===== src/rtl/lsu_ctrl_if.sv =====
`default_nettype none
// ============================================================================
// Module      : lsu_ctrl_if
// Description : AGU command, BIU command/response and write-back signals of
//               the load/store unit controller, with master/slave views.
// Revision    : 1.0 - initial release
// ============================================================================
interface lsu_ctrl_if #(
    parameter int XLEN       = 32,
    parameter int ADDR_SIZE  = 32,
    parameter int ITAG_WIDTH = 4
);
    logic                  agu_cmd_valid;
    logic                  agu_cmd_ready;
    logic [ADDR_SIZE-1:0]  agu_cmd_addr;
    logic                  agu_cmd_read;
    logic [XLEN-1:0]       agu_cmd_wdata;
    logic [XLEN/8-1:0]     agu_cmd_wmask;
    logic [1:0]            agu_cmd_size;
    logic                  agu_cmd_usign;
    logic [ITAG_WIDTH-1:0] agu_cmd_itag;

    logic                  biu_cmd_valid;
    logic                  biu_cmd_ready;
    logic [ADDR_SIZE-1:0]  biu_cmd_addr;
    logic                  biu_cmd_read;
    logic [XLEN-1:0]       biu_cmd_wdata;
    logic [XLEN/8-1:0]     biu_cmd_wmask;

    logic                  biu_rsp_valid;
    logic                  biu_rsp_ready;
    logic [XLEN-1:0]       biu_rsp_rdata;
    logic                  biu_rsp_err;

    logic                  lsu_o_valid;
    logic                  lsu_o_ready;
    logic [XLEN-1:0]       lsu_o_wbck_wdat;
    logic [ITAG_WIDTH-1:0] lsu_o_wbck_itag;
    logic                  lsu_o_wbck_err;
    logic                  lsu_o_misalgn;
    logic                  lsu_idle;

    // Environment side: drives AGU commands, BIU responses and write-back ready
    modport master (
        output agu_cmd_valid, agu_cmd_addr, agu_cmd_read, agu_cmd_wdata,
               agu_cmd_wmask, agu_cmd_size, agu_cmd_usign, agu_cmd_itag,
        input  agu_cmd_ready,
        input  biu_cmd_valid, biu_cmd_addr, biu_cmd_read, biu_cmd_wdata,
               biu_cmd_wmask,
        output biu_cmd_ready,
        output biu_rsp_valid, biu_rsp_rdata, biu_rsp_err,
        input  biu_rsp_ready,
        input  lsu_o_valid, lsu_o_wbck_wdat, lsu_o_wbck_itag, lsu_o_wbck_err,
               lsu_o_misalgn, lsu_idle,
        output lsu_o_ready
    );

    modport slave (
        input  agu_cmd_valid, agu_cmd_addr, agu_cmd_read, agu_cmd_wdata,
               agu_cmd_wmask, agu_cmd_size, agu_cmd_usign, agu_cmd_itag,
        output agu_cmd_ready,
        output biu_cmd_valid, biu_cmd_addr, biu_cmd_read, biu_cmd_wdata,
               biu_cmd_wmask,
        input  biu_cmd_ready,
        input  biu_rsp_valid, biu_rsp_rdata, biu_rsp_err,
        output biu_rsp_ready,
        output lsu_o_valid, lsu_o_wbck_wdat, lsu_o_wbck_itag, lsu_o_wbck_err,
               lsu_o_misalgn, lsu_idle,
        input  lsu_o_ready
    );
endinterface
`default_nettype wire


===== src/rtl/lsu_ctrl.sv =====
`default_nettype none
// ============================================================================
// Module      : lsu_ctrl
// Description : Load/store controller: forwards AGU commands to the BIU, keeps
//               an in-order tag FIFO and aligns/extends load write-back data.
//               Optional misalignment checking: LSU_MISALIGN_CHK_EN.
// Revision    : 1.0 - initial release
// ============================================================================
module lsu_ctrl #(
    parameter int XLEN       = 32,
    parameter int ADDR_SIZE  = 32,
    parameter int ITAG_WIDTH = 4,
    parameter int OUTS_DEPTH = 2
) (
    input  wire logic   clk,
    input  wire logic   rst,
    lsu_ctrl_if.slave   bus
);
    localparam int C_PTR_W = (OUTS_DEPTH > 1) ? $clog2(OUTS_DEPTH) : 1;
    localparam int C_CNT_W = $clog2(OUTS_DEPTH) + 1;
    localparam logic [C_PTR_W-1:0] C_LAST_PTR = C_PTR_W'(OUTS_DEPTH - 1);
    localparam logic [C_CNT_W-1:0] C_FULL_CNT = C_CNT_W'(OUTS_DEPTH);

    typedef struct packed {
        logic [ITAG_WIDTH-1:0] itag;
        logic                  read;
        logic [1:0]            size;
        logic                  usign;
        logic [1:0]            addr_lo;
        logic                  misalgn;
    } entry_t;

    entry_t               r_fifo [OUTS_DEPTH];
    logic [C_PTR_W-1:0]   r_rptr;
    logic [C_PTR_W-1:0]   r_wptr;
    logic [C_CNT_W-1:0]   r_count;

    logic                 w_full;
    logic                 w_empty;
    logic                 w_misalgn;
    logic                 w_push;
    logic                 w_pop;
    entry_t               w_new;
    entry_t               w_head;
    logic [XLEN-1:0]      w_sh;
    logic [XLEN-1:0]      w_ld_data;

    assign w_full  = (r_count == C_FULL_CNT);
    assign w_empty = (r_count == '0);

`ifdef LSU_MISALIGN_CHK_EN
    assign w_misalgn = ((bus.agu_cmd_size == 2'b01) & bus.agu_cmd_addr[0])
                     | ((bus.agu_cmd_size == 2'b10) & (bus.agu_cmd_addr[1:0] != 2'b00))
                     |  (bus.agu_cmd_size == 2'b11);
`else
    assign w_misalgn = 1'b0;
`endif

    // ------------------------------------------------------------------
    // Command path
    // ------------------------------------------------------------------
    assign bus.biu_cmd_valid = ~rst & bus.agu_cmd_valid & ~w_full & ~w_misalgn;
    assign bus.agu_cmd_ready = ~rst & ~w_full & (bus.biu_cmd_ready | w_misalgn);
    assign bus.biu_cmd_addr  = bus.agu_cmd_addr;
    assign bus.biu_cmd_read  = bus.agu_cmd_read;
    assign bus.biu_cmd_wdata = bus.agu_cmd_wdata;
    assign bus.biu_cmd_wmask = bus.agu_cmd_wmask;

    assign w_push = bus.agu_cmd_valid & bus.agu_cmd_ready;

    assign w_new.itag    = bus.agu_cmd_itag;
    assign w_new.read    = bus.agu_cmd_read;
    assign w_new.size    = bus.agu_cmd_size;
    assign w_new.usign   = bus.agu_cmd_usign;
    assign w_new.addr_lo = bus.agu_cmd_addr[1:0];
    assign w_new.misalgn = w_misalgn;

    // ------------------------------------------------------------------
    // Response path; a misaligned head completes without a bus response
    // ------------------------------------------------------------------
    assign w_head = r_fifo[r_rptr];

    assign bus.lsu_o_valid   = ~rst & ~w_empty & (w_head.misalgn | bus.biu_rsp_valid);
    assign bus.biu_rsp_ready = ~rst & ~w_empty & ~w_head.misalgn & bus.lsu_o_ready;

    assign w_pop = bus.lsu_o_valid & bus.lsu_o_ready;

    assign w_sh = bus.biu_rsp_rdata >> {w_head.addr_lo, 3'b000};

    always_comb begin
        w_ld_data = w_sh;
        case (w_head.size)
            2'b00:   w_ld_data = {{(XLEN-8){~w_head.usign & w_sh[7]}},   w_sh[7:0]};
            2'b01:   w_ld_data = {{(XLEN-16){~w_head.usign & w_sh[15]}}, w_sh[15:0]};
            default: w_ld_data = w_sh;
        endcase
    end

    assign bus.lsu_o_wbck_wdat = (~w_head.read | w_head.misalgn | bus.biu_rsp_err)
                                 ? '0 : w_ld_data;
    assign bus.lsu_o_wbck_itag = w_head.itag;
    assign bus.lsu_o_wbck_err  = w_head.misalgn | bus.biu_rsp_err;

`ifdef LSU_MISALIGN_CHK_EN
    assign bus.lsu_o_misalgn = w_head.misalgn;
`else
    assign bus.lsu_o_misalgn = 1'b0;
`endif

    assign bus.lsu_idle = w_empty;

    // ------------------------------------------------------------------
    // Tag FIFO state
    // ------------------------------------------------------------------
    always_ff @(posedge clk) begin
        if (w_push) begin
            r_fifo[r_wptr] <= w_new;
        end
    end

    always_ff @(posedge clk) begin
        if (rst) begin
            r_rptr  <= '0;
            r_wptr  <= '0;
            r_count <= '0;
        end else begin
            if (w_push) begin
                r_wptr <= (r_wptr == C_LAST_PTR) ? '0 : r_wptr + 1'b1;
            end
            if (w_pop) begin
                r_rptr <= (r_rptr == C_LAST_PTR) ? '0 : r_rptr + 1'b1;
            end
            case ({w_push, w_pop})
                2'b10:   r_count <= r_count + 1'b1;
                2'b01:   r_count <= r_count - 1'b1;
                default: r_count <= r_count;
            endcase
        end
    end
endmodule
`default_nettype wire


===== src/flat_wrapper.sv =====
// flat-port wrapper written by rule: the top's interface ports become plain ports
module lsu_ctrl_flat 
#(
    parameter int XLEN       = 32,
    parameter int ADDR_SIZE  = 32,
    parameter int ITAG_WIDTH = 4,
    parameter int OUTS_DEPTH = 2
)
  (clk, rst, bus_agu_cmd_valid, bus_agu_cmd_addr, bus_agu_cmd_read, bus_agu_cmd_wdata, bus_agu_cmd_wmask, bus_agu_cmd_size, bus_agu_cmd_usign, bus_agu_cmd_itag, bus_agu_cmd_ready, bus_biu_cmd_valid, bus_biu_cmd_addr, bus_biu_cmd_read, bus_biu_cmd_wdata, bus_biu_cmd_wmask, bus_biu_cmd_ready, bus_biu_rsp_valid, bus_biu_rsp_rdata, bus_biu_rsp_err, bus_biu_rsp_ready, bus_lsu_o_valid, bus_lsu_o_wbck_wdat, bus_lsu_o_wbck_itag, bus_lsu_o_wbck_err, bus_lsu_o_misalgn, bus_lsu_idle, bus_lsu_o_ready);
  lsu_ctrl_if #(.XLEN(XLEN), .ADDR_SIZE(ADDR_SIZE), .ITAG_WIDTH(ITAG_WIDTH)) bus_i ();
  input  wire logic clk;
  input  wire logic rst;
  input wire logic [$bits(bus_i.agu_cmd_valid)-1:0] bus_agu_cmd_valid;
  input wire logic [$bits(bus_i.agu_cmd_addr)-1:0] bus_agu_cmd_addr;
  input wire logic [$bits(bus_i.agu_cmd_read)-1:0] bus_agu_cmd_read;
  input wire logic [$bits(bus_i.agu_cmd_wdata)-1:0] bus_agu_cmd_wdata;
  input wire logic [$bits(bus_i.agu_cmd_wmask)-1:0] bus_agu_cmd_wmask;
  input wire logic [$bits(bus_i.agu_cmd_size)-1:0] bus_agu_cmd_size;
  input wire logic [$bits(bus_i.agu_cmd_usign)-1:0] bus_agu_cmd_usign;
  input wire logic [$bits(bus_i.agu_cmd_itag)-1:0] bus_agu_cmd_itag;
  output wire logic [$bits(bus_i.agu_cmd_ready)-1:0] bus_agu_cmd_ready;
  output wire logic [$bits(bus_i.biu_cmd_valid)-1:0] bus_biu_cmd_valid;
  output wire logic [$bits(bus_i.biu_cmd_addr)-1:0] bus_biu_cmd_addr;
  output wire logic [$bits(bus_i.biu_cmd_read)-1:0] bus_biu_cmd_read;
  output wire logic [$bits(bus_i.biu_cmd_wdata)-1:0] bus_biu_cmd_wdata;
  output wire logic [$bits(bus_i.biu_cmd_wmask)-1:0] bus_biu_cmd_wmask;
  input wire logic [$bits(bus_i.biu_cmd_ready)-1:0] bus_biu_cmd_ready;
  input wire logic [$bits(bus_i.biu_rsp_valid)-1:0] bus_biu_rsp_valid;
  input wire logic [$bits(bus_i.biu_rsp_rdata)-1:0] bus_biu_rsp_rdata;
  input wire logic [$bits(bus_i.biu_rsp_err)-1:0] bus_biu_rsp_err;
  output wire logic [$bits(bus_i.biu_rsp_ready)-1:0] bus_biu_rsp_ready;
  output wire logic [$bits(bus_i.lsu_o_valid)-1:0] bus_lsu_o_valid;
  output wire logic [$bits(bus_i.lsu_o_wbck_wdat)-1:0] bus_lsu_o_wbck_wdat;
  output wire logic [$bits(bus_i.lsu_o_wbck_itag)-1:0] bus_lsu_o_wbck_itag;
  output wire logic [$bits(bus_i.lsu_o_wbck_err)-1:0] bus_lsu_o_wbck_err;
  output wire logic [$bits(bus_i.lsu_o_misalgn)-1:0] bus_lsu_o_misalgn;
  output wire logic [$bits(bus_i.lsu_idle)-1:0] bus_lsu_idle;
  input wire logic [$bits(bus_i.lsu_o_ready)-1:0] bus_lsu_o_ready;
  assign bus_i.agu_cmd_valid = bus_agu_cmd_valid;
  assign bus_i.agu_cmd_addr = bus_agu_cmd_addr;
  assign bus_i.agu_cmd_read = bus_agu_cmd_read;
  assign bus_i.agu_cmd_wdata = bus_agu_cmd_wdata;
  assign bus_i.agu_cmd_wmask = bus_agu_cmd_wmask;
  assign bus_i.agu_cmd_size = bus_agu_cmd_size;
  assign bus_i.agu_cmd_usign = bus_agu_cmd_usign;
  assign bus_i.agu_cmd_itag = bus_agu_cmd_itag;
  assign bus_agu_cmd_ready = bus_i.agu_cmd_ready;
  assign bus_biu_cmd_valid = bus_i.biu_cmd_valid;
  assign bus_biu_cmd_addr = bus_i.biu_cmd_addr;
  assign bus_biu_cmd_read = bus_i.biu_cmd_read;
  assign bus_biu_cmd_wdata = bus_i.biu_cmd_wdata;
  assign bus_biu_cmd_wmask = bus_i.biu_cmd_wmask;
  assign bus_i.biu_cmd_ready = bus_biu_cmd_ready;
  assign bus_i.biu_rsp_valid = bus_biu_rsp_valid;
  assign bus_i.biu_rsp_rdata = bus_biu_rsp_rdata;
  assign bus_i.biu_rsp_err = bus_biu_rsp_err;
  assign bus_biu_rsp_ready = bus_i.biu_rsp_ready;
  assign bus_lsu_o_valid = bus_i.lsu_o_valid;
  assign bus_lsu_o_wbck_wdat = bus_i.lsu_o_wbck_wdat;
  assign bus_lsu_o_wbck_itag = bus_i.lsu_o_wbck_itag;
  assign bus_lsu_o_wbck_err = bus_i.lsu_o_wbck_err;
  assign bus_lsu_o_misalgn = bus_i.lsu_o_misalgn;
  assign bus_lsu_idle = bus_i.lsu_idle;
  assign bus_i.lsu_o_ready = bus_lsu_o_ready;
  lsu_ctrl #(.XLEN(XLEN), .ADDR_SIZE(ADDR_SIZE), .ITAG_WIDTH(ITAG_WIDTH), .OUTS_DEPTH(OUTS_DEPTH)) u_core (.clk(clk), .rst(rst), .bus(bus_i));
endmodule

===== config.mk =====
export PLATFORM = ihp-sg13g2
export DESIGN_NAME = lsu_ctrl_flat
export DESIGN_NICKNAME = d
export VERILOG_FILES = /design/src/rtl/lsu_ctrl_if.sv /design/src/rtl/lsu_ctrl.sv /design/src/flat_wrapper.sv
export SDC_FILE = /design/constraint.sdc
export NUM_CORES = 1
export LEC_CHECK = 0
export ABC_AREA = 0
export BUFFER_PORTS_ARGS = -buffer_cell sg13g2_buf_2
export CORE_MARGIN = 35
export CORE_UTILIZATION = 41
export DETAILED_ROUTE_END_ITERATION = 7
export PLACE_DENSITY = 0.94
export SLEW_MARGIN = 0
export SYNTH_ARGS = -nofsm -noshare
export SYNTH_HDL_FRONTEND = slang
export SYNTH_SLANG_ARGS = --single-unit

===== constraint.sdc =====
create_clock -name clk -period 1.8 [get_ports clk]
set_input_delay 0.36 -clock clk [delete_from_list [all_inputs] [get_ports clk]]
set_output_delay 0.36 -clock clk [all_outputs]
set_load 0.005 [all_outputs]

== Yosys cells after proc, flatten, opt, wreduce, memory -nomap -nowiden ==
Memory sizes are Yosys's and may differ from the RTL's. A register that Yosys moved wholly into a read port is not among the register bits.
Index checks and enable logic that the tools add are counted.

* Add/sub/neg operators: 4
* $mul: 0
* Divide/modulo/power cells: 0
* Magnitude comparators: 0
* Eq/ne operators: 4
* Shift-type cells: 1
* Multiplexer cells: 9
* Bitwise gates (word level): 22
* Reduce and logical (&&, ||, !) cells: 3

{| class="wikitable"
|+ Operators by type and width
! operator !! count
|-
| $pmux 32 s2 || 1
|-
| $mux 32 || 1
|-
| $shr 32x5->32 || 1
|-
| $and 1x1->1 || 12
|-
| $mux 1 || 6
|-
| $not 1->1 || 5
|-
| $eq 2x1->1 const B || 2
|-
| $eq 2x2->1 const B || 2
|-
| $logic_not 2->1 || 2
|-
| $pmux 2 s2 || 1
|-
| $add 1x1->1 const B || 2
|-
| $add 2x1->2 const B || 1
|-
| $or 1x1->1 const A || 2
|-
| $reduce_bool 2->1 || 1
|-
| $sub 2x1->2 const B || 1
|-
| $not 1->1 const A || 1
|-
| $or 1x1->1 || 1
|-
| $or 1x1->1 const B || 1
|}

* Flip-flop bits (word level): 4
* Latch bits: 0
* Bits in writable memories: 20
* ROM bits: 0
* Output and inout port bits: 112
* Memories kept: 1

{| class="wikitable"
|+ Memories
! name !! depth !! width !! read ports !! clocked after memory_dff !! write ports !! line !! RTL
|-
| u_core.r_fifo || 2 || 10 || 1 || 1 || 1 || lsu_ctrl.sv:33 || <nowiki>entry_t r_fifo [OUTS_DEPTH];</nowiki>
|}

== Logic depth before layout (Yosys ltp) ==
Gate-level depths: netlist (run 1).

* Depth after elaboration: 7
* Depth in mapped cells: 8

== Least setup slack after synthesis (run 1) ==
Ideal clock, no wire load.

* Path kind: reg2out
* Start: register with a tool-made name
* End: output bus_lsu_o_wbck_wdat[10]
* Arrival: 1.053 ns
* Data required time: 1.440 ns
* Slack: 0.387 ns
* Stages on the path, launching flop included: 7
* Path buffers: 2
* Path through: dfrbpq_1 > buf_4 > mux2_2 > buf_4 > nor3_2 > a22oi_1 > a21oi_1

{| class="wikitable"
|+ RTL lines
! what !! line !! RTL
|-
| end, declared || flat_wrapper.sv:33 || <nowiki>output wire logic [$bits(bus_i.lsu_o_wbck_wdat)-1:0] bus_lsu_o_wbck_wdat;</nowiki>
|}

==> results of run 1 <==
cell usage in the layout (no fill, tap or decap), types with 10 or more instances in the layout:
cell type / n
mux2_1: 46
a22oi_1: 13
buf_1: 24
dfrbpq_1: 22
nand2_1: 23
nor2_1: 21
buf_2: 99
tiehi: 25
nand3_1: 18
nor2b_1: 10
area by class of cell:
class / count / area [um^2]
sequential: 25 / 1230
tie: 26 / 189
multi-input combinational: 180 / 2100
clock buffer: 5 / 72.6
timing repair buffer: 126 / 1120
inverter: 6 / 32.7
clock inverter: 3 / 16.3
fill: 568 / 4580
registers in the layout (all words and copies together) (netlist names), named ones only:
signal and flops:
u_core.r_wptr 1, u_core.r_rptr 1, u_core.r_fifo 20, u_core.r_count 2
cell families (layout without fill, tap and decap cells):
logic type | Yosys count | after routing | synth area share
mux | 48 | 48 | 0.216
other cells | 2 | 26 | 0.00360
simple gates | 98 | 98 | 0.208
xor+xnor | 4 | 4 | 0.0144
buf+inv | 92 | 140 | 0.180
compound gates | 30 | 30 | 0.0749
flops | 25 | 25 | 0.303
worst paths after layout:
kind	cells after the start	slack [ps]	to	from
max	7	60	bus_lsu_o_wbck_wdat[26]	register
min	1	320	u_core.r_fifo[1][9]$_DFFE_PP_	u_core.r_fifo[1][9]$_DFFE_PP_
max reg2reg	5	630	u_core.r_fifo[0][5]$_DFFE_PP_	u_core.r_count[0]$_SDFFE_PP0P_
min reg2reg	1	320	u_core.r_fifo[1][9]$_DFFE_PP_	u_core.r_fifo[1][9]$_DFFE_PP_
timing repair:
action | in CTS | in global routing
endpoints found under the hold margin | 0 | 0
endpoints found under the setup margin | 23 | 26
pin swaps | 2 | 2
setup buffers | 5 | 5
resized for setup | 7 | 11
worst max-delay path, delay by kind of cell, from the launching register on:
family                 cells  cell delay, ps
buffers and inverters      2             260
flip-flops                 1             210
multiplexers               2             380
AND/OR/NAND/NOR            3             330
per-stage QoR:
stage,power (W),util
2_1_floorplan,0.00138,-
3_3_place_gp,0.00154,0.485
3_5_place_dp,0.00157,0.485
4_1_cts,0.00181,0.502
5_1_grt,0.00192,0.510
6_report,0.00183,0.510
metal layers:
metal / track usage / part of all wire / vias to the layer above
Metal1: - / - / 1073
Metal2: 0.112 / 0.48 / 982
Metal3: 0.0888 / 0.49 / 78
Metal4: 0.00276 / 0.027 / 2
Metal5: 0 / 0.000088 / -
report_power, final:
| part | total, W | switching, W | internal [W] |
|---|---|---|---|
| Combinational | 0.000665 | 0.000313 | 0.000352 |
| Sequential | 0.000939 | 0.0000521 | 0.000887 |
| Clock | 0.000228 | 0.000121 | 0.000108 |
==> qor.yml, run 1 <==
outcome: "finished clean"
endpoint_kind: "output port"
postCtsHoldBufs: 0
yosys.area.top_type_share: 0.303
drt_wl_total_um: 11400
first_pass_iters: 4
dieWidth_um: 169
dr_wl_metal4_um: 302
cts-root-buf: "buf_4"
hold_ws_ps: 321
synth_area_leaders: "dfrbpq_1 (30%), mux2_1 (21%), buf_1 (14%)"
worstPathRequired_ps: 1440
p_per_area_nw_per_um2: 385
fp-row-count: 25
hold_path_class: "reg -> reg"
ys.flop_type: "dfrbpq_1"
io_buffers: 93
yosysWarnings: 1
fanout_violations: 0
drtIter0Drc: 116
diodes: 0
period_needed_ps: 1740
worstPathMaxFanout: 7
vias_per_cell: 5.75
hpwl_um: 9780
clk_pin_slew_ps: 50
finalNonFillerCells: 371
area_delta_synth_final_pct: 18.1
wl_per_cell_um: 30.6
antenna_found_initial: 0
synth_cell_types: 28
p_leak_nw: 312
cts_max_path_buffers: 2
die_height_um: 169
ant_nets: 0
grt_pass1_wl_um: 16000
clock_latency_ps: 190
gr-total-overflow: 0
coreArea_um2: 9340
setup-tns-final_ps: 0
pre_cts_slack_ps: 117
metal2Wirelength_um: 5440
yosysMostFrequentCell: "buf_1"
synth_cells: 299
ys_seq_area_frac: 0.303
place_inst: 353
drive_gt1_frac: 0.326
rsz0062_at_grt: "true"
syn-cell-area_um2: 4040
finish.net_count: 485
grt_max_degree: 9
cts.sinks: 25
setup_viol: 0
cap_viol_max_count: 0
path_cells: "mux2_2 > mux2_1 > nand2b_2 > nand3_1 > buf_2 > nand3_1 > buf_2"
worstMarginPinSlew_ps: 236
dpl_cell_area_um2: 4530
syn_area_per_cell_um2: 13.5
irDropWorstVdd_mv: 4.68
slew_violations: 0
setup_ws_ps: 62.9
cpMaxStageDelayCell: "mux2_2"
critPathMaxStageDelay_ps: 230
relSlewSlack: 0.906
period_share: 0.965
grtUsageTotal: 0.0502
skew_ps: 3.32
cp.arrival_ps: 1380
stdcell_area_um2: 4770
htree_levels: 2
taps: 0
crit_path_start_kind: "register"
synth_common_cells: "buf_1 (76), mux2_1 (47), dfrbpq_1 (25), nand2_1 (23), nor2_1 (23)"
num_vias: 2135
globalplace.congestion: 0.587
grt_pass1_vias: 2210
crit_type: "reg -> out"
synth-seq-cells: 25
maxClockFrequency_mhz: 576
start_util: 0.432
numCtsBuffers: 5
yosysTopAreaCell: "dfrbpq_1"
pin_count: 227
dr_wl_metal3_um: 5610
dieArea_um2: 28600
drc: 0
final_hold_viol_count: 0
cts_tree: "done"
Power figures use the tool's default switching activity.
==> inputs of run 2 (changes only) <==
Settings changed: CORE_UTILIZATION 41 to 35, PLACE_DENSITY 0.94 to 0.83.
==> qor.yml, run 2 (synthesis results as in run 1) <==
dieWidth_um: 177  # was 169 um
clock_latency_ps: 190  # about the same
stdcell_area_um2: 4700  # was 4770 um^2
area_delta_synth_final_pct: 16.3  # was 18.1%
cts-root-buf: "buf_4"  # unchanged
critPathMaxStageDelay_ps: 230  # about the same
cpMaxStageDelayCell: "mux2_2"  # unchanged
first_pass_iters: 4  # unchanged
antenna_found_initial: 0  # unchanged
globalplace.congestion: 0.611  # was 0.587
grt_pass1_vias: 2136  # was 2210
maxClockFrequency_mhz: 592  # was 576 MHz
fp-row-count: 27  # was 25
grt_pass1_wl_um: 16400  # was 16000 um
cts_tree: "done"  # unchanged
io_buffers: 93  # unchanged
cap_viol_max_count: 0  # unchanged
slew_violations: 0  # unchanged
fillerInstances: 696  # was 568
htree_levels: 2  # unchanged
path_cells: "mux2_2 > mux2_1 > nand2b_2 > nand3b_1 > buf_2 > a21oi_1 > buf_2"  # was mux2_2 > mux2_1 > nand2b_2 > nand3_1 > buf_2 > nand3_1 > buf_2
worstMarginPinSlew_ps: 306  # was 236 ps
vias_per_cell: 5.84  # was 5.75
clk_pin_slew_ps: 50  # about the same
critPathMostFrequentCell: "buf_2"
drt_wl_total_um: 12000  # was 11400 um
endpoint_kind: "output port"  # unchanged
grt_max_degree: 9  # unchanged
hpwl_um: 10600  # was 9780 um
regMostFlops: "u_core.r_fifo"  # unchanged
period_needed_ps: 1690  # was 1740 ps
wl_per_cell_um: 32.9  # was 30.6 um
worstPathRequired_ps: 1440  # about the same
grtUsageTotal: 0.0481  # was 0.0502
die_height_um: 177  # was 169 um
metal2Wirelength_um: 5140  # was 5440 um
dieArea_um2: 31500  # was 28600 um^2
setup-tns-final_ps: 0  # unchanged
skew_ps: 3.04  # was 3.32 ps
worstPathMaxFanout: 6  # was 7
pin_count: 227  # unchanged
largest_register_ffs: 20  # unchanged
crit_path_start_kind: "register"  # unchanged
gr-total-overflow: 0  # unchanged
crit_family: "multiplexers"  # unchanged
num_vias: 2127  # was 2135
setup_viol: 0  # unchanged
cts.sinks: 25  # unchanged
outcome: "finished clean"  # unchanged
cts_max_path_buffers: 2  # unchanged
final_hold_viol_count: 0  # unchanged
dr_wl_metal4_um: 596  # was 302 um
hold_path_class: "reg -> reg"  # unchanged
hold_ws_ps: 320  # was 321 ps
postCtsHoldBufs: 0  # unchanged
crit_type: "reg -> out"  # unchanged
start_util: 0.370  # was 0.432
numCtsBuffers: 5  # unchanged
drc: 0  # unchanged
fanout_violations: 0  # unchanged
diodes: 0  # unchanged
dr_wl_metal3_um: 6240  # was 5610 um
cp.buffers_inverters: 2  # unchanged
p_leak_nw: 415  # was 312 nW
drtIter0Drc: 96  # was 116
layout_common_cells: "buf_2 (100), mux2_1 (46), tiehi (25)"  # was buf_2 (99), mux2_1 (46), tiehi (25)
irDropWorstVdd_mv: 3.45  # was 4.68 mV
taps: 0  # unchanged
reg.largest.list: "u_core.r_fifo (20), u_core.r_count (2)"  # unchanged
finish.net_count: 478  # was 485
relSlewSlack: 0.878  # was 0.906
dpl_cell_area_um2: 4530  # about the same
coreArea_um2: 10900  # was 9340 um^2
drive_gt1_frac: 0.321  # was 0.326
ant_nets: 0  # unchanged
period_share: 0.939  # was 0.965
final_common_cell: "buf_2"  # unchanged
cp.arrival_ps: 1330  # was 1380 ps
p_per_area_nw_per_um2: 388  # was 385 nW/um^2
run 2: changes by cell type in the layout (fill, tap and decap cells not counted), sizes merged:
cell,change
buf,-7
run 2: layer usage:
metal   global-route usage  vias up  part of all wire
Metal5                   0        -                 0
Metal1                   -     1059                 -
Metal3              0.0892       85              0.52
Metal2              0.0986      983              0.43
Metal4             0.00575        0             0.050
run 2: metrics by stage:
step                utilization  instances  setup WS, ps  total power, W
floorplan                     -        323           387         0.00138
global placement          0.414        352           197         0.00155
detailed placement        0.414        352          89.5         0.00158
CTS                       0.426        361          9.48         0.00182
global route              0.430        364        -0.253         0.00192
finish                    0.430        364           110         0.00182
run 2: area by class of cell:
type | count | area [um^2] | area share
inverters | 6 | 32.7 | 0.00696
flip-flops and latches | 25 | 1230 | 0.262
clock inverters | 3 | 16.3 | 0.00348
multi-input cells | 180 | 2080 | 0.443
repair buffers | 119 | 1080 | 0.229
tie cells | 26 | 189 | 0.0402
clock buffers | 5 | 72.6 | 0.0155
run 2: power by group:
part	total (W)	internal (W)	switching (W)
Sequential	0.000937	0.000886	0.0000514
Combinational	0.000662	0.000351	0.000310
Clock	0.000225	0.000108	0.000117
Total	0.00182	0.00134	0.000479
run 2: repair_timing:
item / CTS / global route
gates resized for setup: 5 / 9
pin swaps: 1 / 2
setup buffers: 1 / 3
gates cloned: 0 / 0
setup endpoints to repair: 28 / 27
run 2: worst reg2reg max path, stage delays in order (launching register included):
cell and delay, ps:
dfrbpq_1 240, nand2b_1 130, nand4_1 220, inv_1 70, nand2_1 110, buf_2 180
mux2_1 170
run 2: worst paths after layout:
check	startpoint	to	slack [ps]	cells after the start
hold / removal	u_core.r_fifo[1][8]$_DFFE_PP_	u_core.r_fifo[1][8]$_DFFE_PP_	320	1
setup / recovery	register	bus_lsu_o_wbck_wdat[13]	110	7
hold reg to reg	u_core.r_fifo[1][8]$_DFFE_PP_	u_core.r_fifo[1][8]$_DFFE_PP_	320	1
setup reg to reg	u_core.r_count[0]$_SDFFE_PP0P_	u_core.r_fifo[1][5]$_DFFE_PP_	570	6
==> inputs of run 3 (changes only) <==
Settings changed: ABC_AREA 0 to 1, PLACE_DENSITY 0.83 to 0.82.
==> qor.yml, run 3 <==
outcome: "finished clean"  # unchanged
period_share: 0.940  # was 0.939
layout_common_cells: "buf_2 (101), nand2_1 (45), o21ai_1 (34)"  # was buf_2 (100), mux2_1 (46), tiehi (25)
holdPathStages: 2  # was 1
antenna_found_initial: 0  # unchanged
grt_pass1_vias: 2550  # was 2136
rr_endpoint: "u_core.r_fifo[1][8]$_DFFE_PP_"  # was u_core.r_fifo[1][5]$_DFFE_PP_
period_needed_ps: 1690  # about the same
p_per_area_nw_per_um2: 386  # was 388 nW/um^2
yosysWarnings: 1  # unchanged
grtUsageTotal: 0.0478  # was 0.0481
globalplace.congestion: 0.610  # was 0.611
dpl_cell_area_um2: 4870  # was 4530 um^2
timing.rr.start: "u_core.r_count[0]$_SDFFE_PP0P_"  # unchanged
dieArea_um2: 32800  # was 31500 um^2
diodes: 0  # unchanged
cts-root-buf: "buf_4"  # unchanged
regMostFlops: "u_core.r_fifo"  # unchanged
postCtsHoldBufs: 0  # unchanged
cts.sinks: 25  # unchanged
slew_violations: 0  # unchanged
yosysTopAreaCell: "dfrbpq_1"  # unchanged
taps: 0  # unchanged
ff2ff_path_depth: 7  # was 6
worstMarginPinSlew_ps: 202  # was 306 ps
drtIter0Drc: 126  # was 96
rsz0062_at_grt: "true"
grt_pass1_wl_um: 17800  # was 16400 um
finish.net_count: 567  # was 478
reg.largest.list: "u_core.r_fifo (20), u_core.r_count (2)"  # unchanged
largest_register_ffs: 20  # unchanged
yosysMostFrequentCell: "buf_1"  # unchanged
synth_cell_types: 26  # was 28
hold_path_class: "reg -> reg"  # unchanged
numCtsBuffers: 5  # unchanged
clock_latency_ps: 200  # was 190 ps
area_delta_synth_final_pct: 18.7  # was 16.3%
worstPathRequired_ps: 1440  # about the same
stdcell_area_um2: 5130  # was 4700 um^2
wl_per_cell_um: 27.3  # was 32.9 um
hpwl_um: 10800  # was 10600 um
ys.flop_type: "dfrbpq_1"  # unchanged
fanout_violations: 0  # unchanged
relSlewSlack: 0.919  # was 0.878
cts_max_path_buffers: 2  # unchanged
syn-cell-area_um2: 4320  # was 4040 um^2
drive_gt1_frac: 0.325  # was 0.321
cp.arrival_ps: 1330  # about the same
start_util: 0.368  # was 0.370
setup_viol: 0  # unchanged
first_pass_iters: 4  # unchanged
crit_path_start_kind: "register"  # unchanged
drc: 0  # unchanged
crit_type: "reg -> out"  # unchanged
fp-row-count: 28  # was 27
ys_seq_area_frac: 0.283  # was 0.303
final_hold_viol_count: 0  # unchanged
ant_nets: 0  # unchanged
worstHoldStart: "u_core.r_fifo[0][2]$_DFFE_PP_"  # was u_core.r_fifo[1][8]$_DFFE_PP_
min_to: "u_core.r_fifo[0][2]$_DFFE_PP_"  # was u_core.r_fifo[1][8]$_DFFE_PP_
maxClockFrequency_mhz: 591  # was 592 MHz
htree_levels: 2  # unchanged
coreArea_um2: 11700  # was 10900 um^2
endpoint_kind: "output port"  # unchanged
syn_area_per_cell_um2: 11.5  # was 13.5 um^2
p_leak_nw: 433  # was 415 nW
dieWidth_um: 181  # was 177 um
yosys.area.top_type_share: 0.283  # was 0.303
setup-tns-final_ps: 0  # unchanged
cap_viol_max_count: 0  # unchanged
worstPathMaxFanout: 8  # was 6
grt_max_degree: 9  # unchanged
vias_per_cell: 5.36  # was 5.84
gr-total-overflow: 0  # unchanged
synth_cells: 376  # was 299
final_common_cell: "buf_2"  # unchanged
io_buffers: 93  # unchanged
num_vias: 2430  # was 2127
pin_count: 227  # unchanged
skew_ps: 5.53  # was 3.04 ps
irDropWorstVdd_mv: 6.32  # was 3.45 mV
synth_common_cells: "buf_1 (82), nand2_1 (48), o21ai_1 (34), a21oi_1 (31), inv_1 (29)"  # was buf_1 (76), mux2_1 (47), dfrbpq_1 (25), nand2_1 (23), nor2_1 (23)
synth_area_leaders: "dfrbpq_1 (28%), buf_1 (14%), nand2_1 (8.1%)"  # was dfrbpq_1 (30%), mux2_1 (21%), buf_1 (14%)
cts_tree: "done"  # unchanged
drt_wl_total_um: 12400  # was 12000 um
die_height_um: 181  # was 177 um
synth-seq-cells: 25  # unchanged
clk_pin_slew_ps: 50  # about the same
timing.reg2reg.setup_slack_ps: 590  # was 570 ps
-- run 3: timing repair --
item	in CTS	in global routing
resized for setup	9	19
endpoints found under the setup margin	16	26
setup buffers	1	8
pin swaps	1	4
endpoints found under the hold margin	0	0
-- run 3: per-stage QoR --
stage | util | total power [W] | worst slack, ps | hold WS, ps | cells
after floorplan | - | 0.00147 | 302 | 268 | 400
after global placement | 0.415 | 0.00164 | 158 | 277 | 436
after detailed placement | 0.415 | 0.00167 | 89.5 | 283 | 436
after CTS | 0.425 | 0.00192 | 10.2 | 297 | 445
after global routing | 0.437 | 0.00210 | -20.7 | 323 | 453
final | 0.437 | 0.00198 | 108 | 300 | 453
-- run 3: cell families (layout without fill, tap and decap cells) --
| kind of cell | count (synthesis) | in the layout | share of synthesized area |
|---|---|---|---|
| flip-flops | 25 | 25 | 0.283 |
| AND/OR/NAND/NOR | 148 | 148 | 0.301 |
| multiplexers | 15 | 15 | 0.0629 |
| buffers and inverters | 118 | 171 | 0.203 |
| AO/OA/AOI/OAI | 65 | 65 | 0.136 |
| XOR/XNOR | 3 | 3 | 0.0101 |
| other | 2 | 26 | 0.00336 |
-- run 3: final cells by class --
cell class / instances / area [um^2]
Clock inverter: 3 / 16.3
Timing Repair Buffer: 133 / 1230
Multi-Input combinational cell: 231 / 2230
Tie cell: 26 / 189
Fill cell: 782 / 6600
Inverter: 30 / 165
Sequential cell: 25 / 1230
Clock buffer: 5 / 72.6
-- run 3: worst max path at each step --
stage / start / end / cells after the start
after floorplan: register / bus_lsu_o_wbck_wdat[29] / 10
after global placement: register / bus_lsu_o_wbck_wdat[4] / 10
after detailed placement: register / bus_lsu_o_wbck_wdat[6] / 10
after CTS: register / bus_lsu_o_wbck_wdat[20] / 11
after global routing: register / bus_lsu_o_wbck_wdat[19] / 10
final: register / bus_lsu_o_wbck_wdat[18] / 11
-- run 3: layer usage --
metal	routed length (um)	GRT usage	share of wire
Metal5	0	0	0
Metal4	406	0.00419	0.033
Metal3	6570	0.0939	0.53
Metal2	5380	0.0931	0.44
-- run 3: report_power, final --
part | total [W] | switching, W | internal, W
combinational | 0.000806 | 0.000420 | 0.000385
clock | 0.000232 | 0.000124 | 0.000108
sequential | 0.000942 | 0.0000424 | 0.000899
total | 0.00198 | 0.000586 | 0.00139
-- run 3: worst max-delay path, stage by stage (launching register included) --
cell and delay (ps):
dfrbpq_2 210, buf_4 120, nand2_1 70, o21ai_1 80
nand2_2 90, nor2_2 50, nand3_1 110, nand2_2 110
buf_2 110, nor2b_1 30, nor2b_1 60, buf_2 90
